==> src/rtl/uart_tx_arbiter.sv <==
// Two-source round-robin arbiter in front of a single 8N1 UART transmitter.
// Optional message lock: define UART_ARB_LOCK_EN to keep the line with one source until it sends a byte with last=1.
module uart_tx_arbiter #(
    parameter int FREQ_MHZ = 12,
    parameter int BAUDS    = 115200
) (
    input  logic       clk,
    input  logic       reset_i,
    input  logic       valid0_i,
    input  logic [7:0] data0_i,
    input  logic       last0_i,
    output logic       ready0_o,
    input  logic       valid1_i,
    input  logic [7:0] data1_i,
    input  logic       last1_i,
    output logic       ready1_o,
    output logic       grant_o,
    output logic       busy_o,
    output logic       tx_o
);

    localparam int CLKS_PER_BIT = FREQ_MHZ * 1_000_000 / BAUDS;
    localparam int CW = (CLKS_PER_BIT > 1) ? $clog2(CLKS_PER_BIT) : 1;

    typedef enum logic [1:0] {IDLE, START, DATA, STOP} state_t;

    state_t        state_q, state_d;
    logic [CW-1:0] baud_q, baud_d;
    logic [2:0]    bit_q, bit_d;
    logic [7:0]    shift_q, shift_d;
    logic          tx_q, tx_d;
    logic          grant_q, grant_d;
    logic          last_grant_q, last_grant_d;

    logic elig0, elig1, win1, accept, baud_end;

`ifdef UART_ARB_LOCK_EN
    logic lock_vld_q, lock_vld_d;
    logic lock_id_q, lock_id_d;

    assign elig0 = valid0_i && (!lock_vld_q || !lock_id_q);
    assign elig1 = valid1_i && (!lock_vld_q || lock_id_q);
`else
    logic unused_last;

    assign unused_last = last0_i ^ last1_i;
    assign elig0 = valid0_i;
    assign elig1 = valid1_i;
`endif

    // On a tie the requester that did not win last time gets the line.
    assign win1     = (elig0 && elig1) ? !last_grant_q : elig1;
    assign accept   = (state_q == IDLE) && (elig0 || elig1) && !reset_i;
    assign baud_end = (baud_q == CW'(CLKS_PER_BIT - 1));

    assign ready0_o = accept && !win1;
    assign ready1_o = accept && win1;
    assign grant_o  = grant_q;
    assign busy_o   = (state_q != IDLE);
    assign tx_o     = tx_q;

    always_comb begin
        state_d      = state_q;
        baud_d       = baud_q;
        bit_d        = bit_q;
        shift_d      = shift_q;
        tx_d         = tx_q;
        grant_d      = grant_q;
        last_grant_d = last_grant_q;
`ifdef UART_ARB_LOCK_EN
        lock_vld_d   = lock_vld_q;
        lock_id_d    = lock_id_q;
`endif
        if (state_q != IDLE)
            baud_d = baud_end ? '0 : baud_q + CW'(1);

        case (state_q)
            IDLE: begin
                baud_d = '0;
                tx_d   = 1'b1;
                if (accept) begin
                    shift_d      = win1 ? data1_i : data0_i;
                    grant_d      = win1;
                    last_grant_d = win1;
                    tx_d         = 1'b0;
                    state_d      = START;
`ifdef UART_ARB_LOCK_EN
                    lock_vld_d   = !(win1 ? last1_i : last0_i);
                    lock_id_d    = win1;
`endif
                end
            end
            START: begin
                if (baud_end) begin
                    tx_d    = shift_q[0];
                    shift_d = {1'b0, shift_q[7:1]};
                    state_d = DATA;
                end
            end
            DATA: begin
                if (baud_end) begin
                    if (bit_q == 3'd7) begin
                        bit_d   = 3'd0;
                        tx_d    = 1'b1;
                        state_d = STOP;
                    end else begin
                        bit_d   = bit_q + 3'd1;
                        tx_d    = shift_q[0];
                        shift_d = {1'b0, shift_q[7:1]};
                    end
                end
            end
            STOP: begin
                if (baud_end)
                    state_d = IDLE;
            end
            default: state_d = IDLE;
        endcase
    end

    always_ff @(posedge clk or posedge reset_i) begin
        if (reset_i) begin
            state_q      <= IDLE;
            baud_q       <= '0;
            bit_q        <= 3'd0;
            shift_q      <= 8'd0;
            tx_q         <= 1'b1;
            grant_q      <= 1'b0;
            last_grant_q <= 1'b1;
`ifdef UART_ARB_LOCK_EN
            lock_vld_q   <= 1'b0;
            lock_id_q    <= 1'b0;
`endif
        end else begin
            state_q      <= state_d;
            baud_q       <= baud_d;
            bit_q        <= bit_d;
            shift_q      <= shift_d;
            tx_q         <= tx_d;
            grant_q      <= grant_d;
            last_grant_q <= last_grant_d;
`ifdef UART_ARB_LOCK_EN
            lock_vld_q   <= lock_vld_d;
            lock_id_q    <= lock_id_d;
`endif
        end
    end

endmodule
==> config.mk <==
export PLATFORM = ihp-sg13g2
export DESIGN_NAME = uart_tx_arbiter
export DESIGN_NICKNAME = d
export VERILOG_FILES = /design/src/rtl/uart_tx_arbiter.sv
export SDC_FILE = /design/constraint.sdc
export NUM_CORES = 1
export LEC_CHECK = 0
export ABC_AREA = 1
export BUFFER_PORTS_ARGS = -buffer_cell sg13g2_buf_1
export CORE_MARGIN = 35
export CORE_UTILIZATION = 59
export DETAILED_ROUTE_END_ITERATION = 8
export GPL_TIMING_DRIVEN = 0
export PLACE_DENSITY = 0.86
export SETUP_SLACK_MARGIN = 0.05
export SLEW_MARGIN = 30
export SYNTH_ARGS = -nofsm -noshare
export SYNTH_HDL_FRONTEND = slang
export SYNTH_SLANG_ARGS = --single-unit
==> constraint.sdc <==
create_clock -name clk -period 1.33 [get_ports clk]
set_input_delay 0.133 -clock clk [delete_from_list [all_inputs] [get_ports clk]]
set_output_delay 0.133 -clock clk [all_outputs]
set_load 0.01 [all_outputs]
==> results of run 1 <==
-- final cells by class --
type / count / area share (%)
inverter: 20 / 4.312
clock buffer: 5 / 1.711
multi-input combinational: 128 / 41.14
sequential: 23 / 42.57
timing repair buffer: 31 / 8.624
buffer: 2 / 1.437
clock inverter: 1 / 0.2053
-- kinds of logic (layout without fill, tap and decap cells) --
family	count (synthesis)	after routing
buffers and inverters	22	59
AND/OR/NAND/NOR	119	119
XOR/XNOR	4	4
flip-flops	23	23
AO/OA/AOI/OAI	5	5
-- through the flow --
step,instance area [sq um],util (%),hold WS (ns)
after global placement,2537,66.70,0.2670
after CTS,2645,69.56,0.1821
after floorplan,2370,-,0.2538
after detailed placement,2595,68.23,0.2706
final,2651,69.70,0.1875
after global routing,2651,69.70,0.2199
-- routing by layer --
| layer | track usage, % | vias to the layer above | share of wire [%] |
|---|---|---|---|
| Metal3 | 5.324 | 26 | 41 |
| Metal1 | - | 626 | - |
| Metal4 | 0 | 0 | 2.7 |
| Metal2 | 9.316 | 497 | 56 |
| Metal5 | 0 | - | 0 |
-- cells in the final DEF, fill, tap and decap left out, types with 2 or more instances in the layout --
cell and n:
nand2_1 57, nand3_1 16, nor2_1 14, dfrbpq_1 22
xnor2_1 2, nor2b_1 3, nor3_1 7, a21oi_1 3
xor2_1 2, nand2b_1 9, buf_1 29, inv_1 20
nor2_2 5, nand2_2 5, buf_2 7
-- synth_stat cells (2+ instances only) --
| cell type | count | share of area [%] |
|---|---|---|
| dfrbpq_1 | 23 | 48 |
| nor3_1 | 7 | 2.7 |
| a21oi_1 | 3 | 1.1 |
| nor2b_1 | 3 | 1.1 |
| nand2b_1 | 9 | 3.4 |
| xor2_1 | 2 | 1.2 |
| nor2_1 | 14 | 4.3 |
| nand2_1 | 57 | 17 |
| nand3_1 | 16 | 6.1 |
| nor2_2 | 5 | 2.3 |
| nand2_2 | 5 | 2.3 |
| xnor2_1 | 2 | 1.2 |
| inv_1 | 19 | 4.4 |
-- power groups by stage --
stage / clock network, mW / logic [mW] / registers [mW]
after floorplan: 0 / 0.640 / 1.35
after global placement: 0 / 0.798 / 1.37
after detailed placement: 0 / 0.845 / 1.38
after CTS: 0.227 / 0.850 / 1.36
after global routing: 0.245 / 0.963 / 1.38
final: 0.221 / 0.846 / 1.36
-- state kept, by name (all words and copies together) (netlist names) --
signal	flops
baud_q	7
bit_q	3
grant_o	1
last_grant_q	1
shift_q	8
state_q	2
tx_o	1
-- worst max-delay path by stage --
stage | from | end | slack, ns | depth (start not counted)
after global routing | last_grant_q$_DFFE_PP1P_ | ready1_o | 0.05 | 7
after CTS | last_grant_q$_DFFE_PP1P_ | ready1_o | 0.05 | 7
after detailed placement | state_q[1]$_DFFE_PP0P_ | shift_q[6]$_DFFE_PP0P_ | 0.19 | 9
final | last_grant_q$_DFFE_PP1P_ | ready1_o | 0.17 | 7
after floorplan | state_q[1]$_DFFE_PP0P_ | shift_q[0]$_DFFE_PP0P_ | 0.47 | 8
after global placement | reset_i | shift_q[2]$_DFFE_PP0P_ | 0.38 | 2
-- worst reg2reg max path: stages (launching register included) --
cell,delay (ns)
dfrbpq_1,0.25
nand2_1,0.11
inv_1,0.07
nor2_2,0.05
buf_4,0.09
buf_1,0.16
inv_4,0.08
nand3_1,0.10
nand2_1,0.05
nand2_1,0.06
nand2_1,0.04
==> flow_summary.json, run 1 <==
{
  "outcome": "complete, no violations",
  "hold_path_class": "input pin to register",
  "reg2reg_slack_ns": 0.17,
  "finalCritPeriodShare_pct": 87.18,
  "clockPowerShare_pct": 9.1,
  "drv_fanout": 0,
  "internal-power_mw": 1.682,
  "start_util_pct": 62.31,
  "core-area_sq_um": 3803,
  "min_period_ns": 1.159,
  "yosys_warnings": 1,
  "worst_hold_path.endpoint": "shift_q[7]$_DFFE_PP0P_",
  "cp-end-kind": "output pin",
  "synth_compound_area_share_pct": 2.067,
  "clock_latency_ns": 0.20,
  "min-delay-start": "data0_i[7]",
  "comb_power_share_pct": 34.8,
  "cts-resized-gates": 0,
  "nFillCells": 188,
  "critPathRequiredTime_ns": 1.20,
  "leakagePower_nw": 85.42,
  "slowest_delay_ns": 0.19,
  "root_buffer": "buf_2",
  "finalHoldViolations": 0,
  "synth_comb_area_leader": "simple AND/OR/NAND/NOR gates",
  "grt_pass1_vias": 1170,
  "detail-route-antenna-nets": 0,
  "synthXorXnorAreaFrac_pct": 2.450,
  "wl_per_cell_um": 21.18,
  "timing.final.ws_setup_ns": 0.1705,
  "worstPathCellList": "inv_1 > nand2_2 > buf_2 > nand2_2 > buf_2 > nor2_1 > buf_1",
  "overflow": 0,
  "slew_violations": 0,
  "die_x_um": 133.4,
  "dieArea_sq_um": 17790,
  "ys.flop_type": "dfrbpq_1",
  "stdcell_count": 210,
  "clk_pin_slew_worst_paths_ns": 0.07,
  "drt_iter0_drc": 93,
  "power.density_nw_per_um2": 916.2,
  "r2r_start": "state_q[0]$_DFFE_PP0P_",
  "place_congestion": 0.5015,
  "fmax_mhz": 862.5,
  "cts_hold_buf": 0,
  "drt-pass1-iter-count": 4,
  "antennaDiodeCount": 0,
  "r2r_cells": 10,
  "cp_data_arrival_time_ns": 1.03,
  "groute.usage.overall_pct": 3.553,
  "io_pins": 27,
  "synth-simple-area-share_pct": 41.50,
  "synth_seq_cells": 23,
  "register_area_sq_um": 1129,
  "wl_metal2_mm": 2.485,
  "postCtsSetupRepairBufs": 0,
  "pwr-share-seq_pct": 56.1,
  "synthCells": 173,
  "setup_violations": 0,
  "p_sw_share_pct": 30.74,
  "yosysSeqAreaShare_pct": 47.55,
  "path_delay_family": "buffers and inverters",
  "muxShareOfSynthArea_pct": 0,
  "cp.buffers_inverters": 4,
  "synth.distinct_cells": 21,
  "power.total_mw": 2.429,
  "worst_slew_margin_rel_pct": 90.97,
  "dpl.cell_count": 204,
  "nets": 233,
  "vias": 1149,
  "cts.sinks": 23,
  "fin_skew_ns": 0.007363,
  "synth_area_sq_um": 2370,
  "cts_tree": "built",
  "drc": 0,
  "cp_max_fo": 8,
  "post-place-ws_ns": 0.1927,
  "wl_metal4_um": 122,
  "synth.net_count": 195,
  "grt_pass1_wl_mm": 7.207,
  "clockBufferDepth": 2,
  "hpwl_mm": 3.721,
  "fin_tns_setup_ns": 0,
  "taps": 0,
  "antenna_found_initial": 0,
  "numCtsBuffers": 5,
  "rows": 16,
  "cap_violations": 0,
  "crit_type": "register to output pin",
  "critPathLaunchType": "register",
  "metal3RoutedLength_mm": 1.838,
  "syn_to_final_growth_pct": 11.87,
  "rsz0062_at_grt": "false",
  "avgSynthCellArea_sq_um": 13.70,
  "cts-htree-levels": 2,
  "multi_input_area_sq_um": 1090,
  "max-vdd-ir-drop_uv": 10940,
  "wl_mm": 4.447,
  "power_switching_mw": 0.7467,
  "worstMarginPinSlew_ns": 0.2263,
  "whs_path_depth": 5,
  "vias_per_cell": 5.471,
  "slowest_stage": "dfrbpq_1",
  "grt_max_degree": 9,
  "r2r-end": "shift_q[6]$_DFFE_PP0P_",
  "drive_gt1_share_pct": 10.95,
  "io_buffers": 23,
  "die_h_um": 133.4
}
(Power assumes the default switching activity.)
==> inputs of run 2 (changes only) <==
==> constraint.sdc (replaced) <==
create_clock -name clk -period 1.33 [get_ports clk]
set_input_delay 0.266 -clock clk [delete_from_list [all_inputs] [get_ports clk]]
set_output_delay 0.266 -clock clk [all_outputs]
set_load 0.01 [all_outputs]
==> run 2 against run 1 <==
Net effect: core utilization rose by 1.3 points; die area did not move; global-route usage hardly changed; non-clock buffer count up 1; first-iteration DRC count increased by 14%; combinational power grew 3.4%; wire length up 0.72%; count of clock-buffer cells in the layout is the same.
==> flow_summary.json, run 2 (synthesized netlist as in run 1, its figures left out) <==
{
  "worstPathCellList": "inv_1 > nand2_2 > buf_8 > nand2_2 > buf_8 > nor2b_1 > buf_2",
  "slew_violations": 0,
  "syn_to_final_growth_pct": 13.94,
  "vias": 1154,
  "power.total_mw": 2.456,
  "final_common_cell": "nand2_1",
  "top_register": "shift_q",
  "core-area_sq_um": 3803,
  "io_buffers": 23,
  "wl_metal4_um": 117,
  "fin_skew_ns": 0.006950,
  "slowest_stage": "dfrbpq_1",
  "numCtsBuffers": 5,
  "cp-end-kind": "output pin",
  "nFillCells": 184,
  "path_delay_family": "buffers and inverters",
  "fmax_mhz": 832.6,
  "metal3RoutedLength_mm": 1.840,
  "leakagePower_nw": 83.71,
  "finalHoldViolations": 0,
  "worst_slew_margin_rel_pct": 91.00,
  "fin_tns_setup_ns": 0,
  "grt_max_degree": 9,
  "cap_violations": 0,
  "cts_hold_buf": 0,
  "drt-pass1-iter-count": 4,
  "die_h_um": 133.4,
  "cp.buffers_inverters": 4,
  "crit_type": "register to output pin",
  "antennaDiodeCount": 0,
  "cp_data_arrival_time_ns": 0.94,
  "final_cell_mix": "nand2_1 (56), buf_1 (27), dfrbpq_1 (22)",
  "detail-route-antenna-nets": 0,
  "finalCritPeriodShare_pct": 90.31,
  "hold_path_class": "register to register",
  "cts.sinks": 23,
  "cts-htree-levels": 2,
  "grt_pass1_vias": 1177,
  "root_buffer": "buf_2",
  "die_x_um": 133.4,
  "clk_pin_slew_worst_paths_ns": 0.06,
  "hpwl_mm": 3.721,
  "drc": 0,
  "cts_tree": "built",
  "nets": 234,
  "vias_per_cell": 5.469,
  "groute.usage.overall_pct": 3.570,
  "wl_metal2_mm": 2.506,
  "critPathLaunchType": "register",
  "min_period_ns": 1.201,
  "outcome": "complete, no violations",
  "critPathRequiredTime_ns": 1.06,
  "antenna_found_initial": 0,
  "taps": 0,
  "worstMarginPinSlew_ns": 0.2257,
  "setup_violations": 0,
  "drive_gt1_share_pct": 13.27,
  "place_congestion": 0.5015,
  "start_util_pct": 62.31,
  "io_pins": 27,
  "power.density_nw_per_um2": 909.5,
  "rows": 16,
  "slowest_delay_ns": 0.18,
  "grt_pass1_wl_mm": 7.250,
  "wl_per_cell_um": 21.23,
  "overflow": 0,
  "multi_input_area_sq_um": 1098,
  "cp_max_fo": 8,
  "clock_latency_ns": 0.20,
  "drv_fanout": 0,
  "largest_reg_flops": 8,
  "rsz0062_at_grt": "false",
  "max-vdd-ir-drop_uv": 11010,
  "wl_mm": 4.479,
  "clockBufferDepth": 2,
  "dieArea_sq_um": 17790,
  "drt_iter0_drc": 106,
  "reg_top3": "shift_q x8, baud_q x7, bit_q x3",
  "maxUsedRoutingLayer": "Metal5",
  "register_area_sq_um": 1129
}
## run 2: changes by cell type in the layout (fill, tap and decap cells not counted)
cell and delta:
buf_1 -2, buf_2 +1, buf_8 +2, nand2_1 -1, nand2_2 +1, nor2_1 -1, nor2_2 +1
## run 2: per-stage QoR
stage	cell area (sq um)	hold WS [ns]	utilization, %	setup slack [ns]	instances
detailed placement	2595	0.2706	68.23	0.004215	204
CTS	2662	0.2920	69.99	0.05112	210
floorplan	2370	0.2538	-	0.3571	173
global route	2700	0.3006	70.99	0.04595	211
global placement	2537	0.2670	66.70	0.1923	196
finish	2700	0.2888	70.99	0.1289	211
## run 2: area by class of cell
class	instances	area share, %
inverters	20	4.234
clock inverters	1	0.2016
clock buffers	5	1.680
plain buffers	2	1.411
flip-flops and latches	23	41.80
repair buffers	32	10.01
multi-input cells	128	40.66
## run 2: what timing repair did
item / 4_1_cts / 5_1_grt
hold endpoints to repair: 0 / 0
endpoints found under the setup margin: 2 / 5
setup buffers: 0 / 1
gates resized for setup: 6 / 6
pin swaps: 0 / 0
## run 2: path summary, 6_finish.rpt
path | end | cells after the start | slack, ns | startpoint
max | ready0_o | 7 | 0.13 | last_grant_q$_DFFE_PP1P_
min | bit_q[2]$_DFFE_PP0P_ | 1 | 0.29 | bit_q[2]$_DFFE_PP0P_
max reg2reg | shift_q[0]$_DFFE_PP0P_ | 9 | 0.18 | state_q[0]$_DFFE_PP0P_
min reg2reg | bit_q[2]$_DFFE_PP0P_ | 1 | 0.29 | bit_q[2]$_DFFE_PP0P_
max in group asynchronous | baud_q[2]$_DFF_PP0_ | 4 | 0.60 | reset_i
min in group asynchronous | state_q[1]$_DFFE_PP0P_ | 3 | 0.43 | reset_i
## run 2: layer usage
metal	vias up	track usage (%)
Metal5	-	0
Metal4	2	0
Metal3	28	5.364
Metal2	496	9.341
Metal1	628	-
## run 2: power by group
| part | total [mW] | internal (mW) | switching, mW |
|---|---|---|---|
| Sequential | 1.36 | 1.27 | 0.0936 |
| Clock | 0.218 | 0.0776 | 0.140 |
| Combinational | 0.875 | 0.356 | 0.518 |
| Total | 2.46 | 1.70 | 0.752 |
==> inputs of run 3 (changes only) <==
--- a/config.mk
+++ b/config.mk
@@ -12,6 +12,7 @@
 export DETAILED_ROUTE_END_ITERATION = 8
 export GPL_TIMING_DRIVEN = 0
 export PLACE_DENSITY = 0.86
+export RECOVER_POWER = 100
 export SETUP_SLACK_MARGIN = 0.05
 export SLEW_MARGIN = 30
 export SYNTH_ARGS = -nofsm -noshare
==> run 3 against run 2 <==
Net effect: non-clock buffer count unchanged; power fell by 0.60%; maximum frequency fell by 0.67%; critical path depth unchanged; cell area shrank 0.94%; global-route usage is the same; register-to-register slack worse by 0.04 ns; first-iteration DRC count is 2.8% lower; sequential power is essentially flat; clock skew about the same; critical path type unchanged; critical endpoint unchanged; largest cell class unchanged.
==> flow_summary.json, run 3 (synthesized netlist as in run 1, its figures left out) <==
{
  "antennaDiodeCount": 0,
  "groute.usage.overall_pct": 3.570,
  "placed_cell_area_sq_um": 2595,
  "numCtsBuffers": 5,
  "slew_violations": 0,
  "finalCritPeriodShare_pct": 90.92,
  "cts-htree-levels": 2,
  "final_cell_mix": "nand2_1 (58), buf_1 (29), dfrbpq_1 (22)",
  "final_common_cell": "nand2_1",
  "taps": 0,
  "outcome": "complete, no violations",
  "finalHoldViolations": 0,
  "leakagePower_nw": 83.98,
  "io_buffers": 23,
  "worstMarginPinSlew_ns": 0.2280,
  "metal3RoutedLength_mm": 1.834,
  "stdcell_count": 211,
  "reg_top3": "shift_q x8, baud_q x7, bit_q x3",
  "clk_pin_slew_worst_paths_ns": 0.07,
  "cp_max_fo": 8,
  "overflow": 0,
  "max-vdd-ir-drop_uv": 11010,
  "dpl.cell_count": 204,
  "cts_hold_buf": 0,
  "clock_latency_ns": 0.20,
  "io_pins": 27,
  "drc": 0,
  "fin_skew_ns": 0.007150,
  "die_x_um": 133.4,
  "cp-end-kind": "output pin",
  "die_h_um": 133.4,
  "cts_tree": "built",
  "hold_path_class": "register to register",
  "drt-pass1-iter-count": 4,
  "hpwl_mm": 3.721,
  "clockBufferDepth": 2,
  "rsz0062_at_grt": "false",
  "start_util_pct": 62.31,
  "place_congestion": 0.5015,
  "setup_violations": 0,
  "drive_gt1_share_pct": 9.953,
  "nets": 234,
  "rows": 16,
  "antenna_found_initial": 0,
  "root_buffer": "buf_2",
  "power.density_nw_per_um2": 912.6,
  "detail-route-antenna-nets": 0,
  "cts.sinks": 23,
  "wl_metal4_um": 106,
  "grt_max_degree": 9,
  "fmax_mhz": 827.0,
  "largest_reg_flops": 8,
  "drt_iter0_drc": 103,
  "syn_to_final_growth_pct": 12.86,
  "drv_fanout": 0,
  "grt_pass1_vias": 1177,
  "crit_type": "register to output pin",
  "min_period_ns": 1.209,
  "finalCoreUtilization_pct": 70.32,
  "vias_per_cell": 5.493,
  "grt_pass1_wl_mm": 7.250,
  "core-area_sq_um": 3803,
  "timing.hold.ws_ns": 0.2790,
  "cap_violations": 0,
  "worst_slew_margin_rel_pct": 90.91,
  "vias": 1159,
  "fin_tns_setup_ns": 0,
  "wl_metal2_mm": 2.513,
  "dieArea_sq_um": 17790,
  "cp_data_arrival_time_ns": 0.94,
  "top_register": "shift_q",
  "critPathRequiredTime_ns": 1.06,
  "critPathLaunchType": "register",
  "wl_mm": 4.469,
  "fin_area_sq_um": 2674,
  "wl_per_cell_um": 21.18
}
run 3: layer usage:
| metal | vias to the layer above | part of all wire, % | track usage [%] |
|---|---|---|---|
| Metal4 | 2 | 2.4 | 0 |
| Metal2 | 502 | 56 | 9.341 |
| Metal5 | - | 0.31 | 0 |
| Metal1 | 628 | - | - |
| Metal3 | 27 | 41 | 5.364 |
run 3: final timing paths:
path	start	end	slack [ns]	cells past startpoint
max	last_grant_q$_DFFE_PP1P_	ready0_o	0.12	7
max in group asynchronous	reset_i	baud_q[2]$_DFF_PP0_	0.60	4
max reg2reg	state_q[0]$_DFFE_PP0P_	shift_q[6]$_DFFE_PP0P_	0.14	9
min	baud_q[0]$_DFF_PP0_	baud_q[0]$_DFF_PP0_	0.28	1
min in group asynchronous	reset_i	state_q[1]$_DFFE_PP0P_	0.43	3
min reg2reg	baud_q[0]$_DFF_PP0_	baud_q[0]$_DFF_PP0_	0.28	1
run 3: critical path, stage by stage, from the launching register on:
cell and delay [ns]:
dfrbpq_1 0.19, inv_1 0.05, nand2_2 0.07, buf_8 0.09
nand2_2 0.05, buf_8 0.09, nor2b_1 0.10, buf_1 0.11
run 3: layout make-up:
class	count	area (sq um)
Sequential cell	23	1129
Fill cell	189	1129
Multi-Input combinational cell	128	1076
Timing Repair Buffer	32	266.7
Inverter	20	114.3
Clock buffer	5	45.36
Buffer	2	38.10
Clock inverter	1	5.443
run 3: what timing repair did:
| item | 4_1_cts | 5_1_grt |
|---|---|---|
| setup buffers | 0 | 1 |
| resized for setup | 6 | 6 |
| endpoints found under the setup margin | 2 | 5 |
run 3: power breakdown:
part / switching, mW / internal (mW)
clock: 0.141 / 0.0776
combinational: 0.512 / 0.350
sequential: 0.0917 / 1.27
run 3: through the flow:
step | power [mW] | worst slack (ns)
floorplan | 1.992 | 0.3571
global placement | 2.164 | 0.1923
detailed placement | 2.224 | 0.004215
CTS | 2.447 | 0.05112
global route | 2.594 | 0.02971
finish | 2.441 | 0.1208
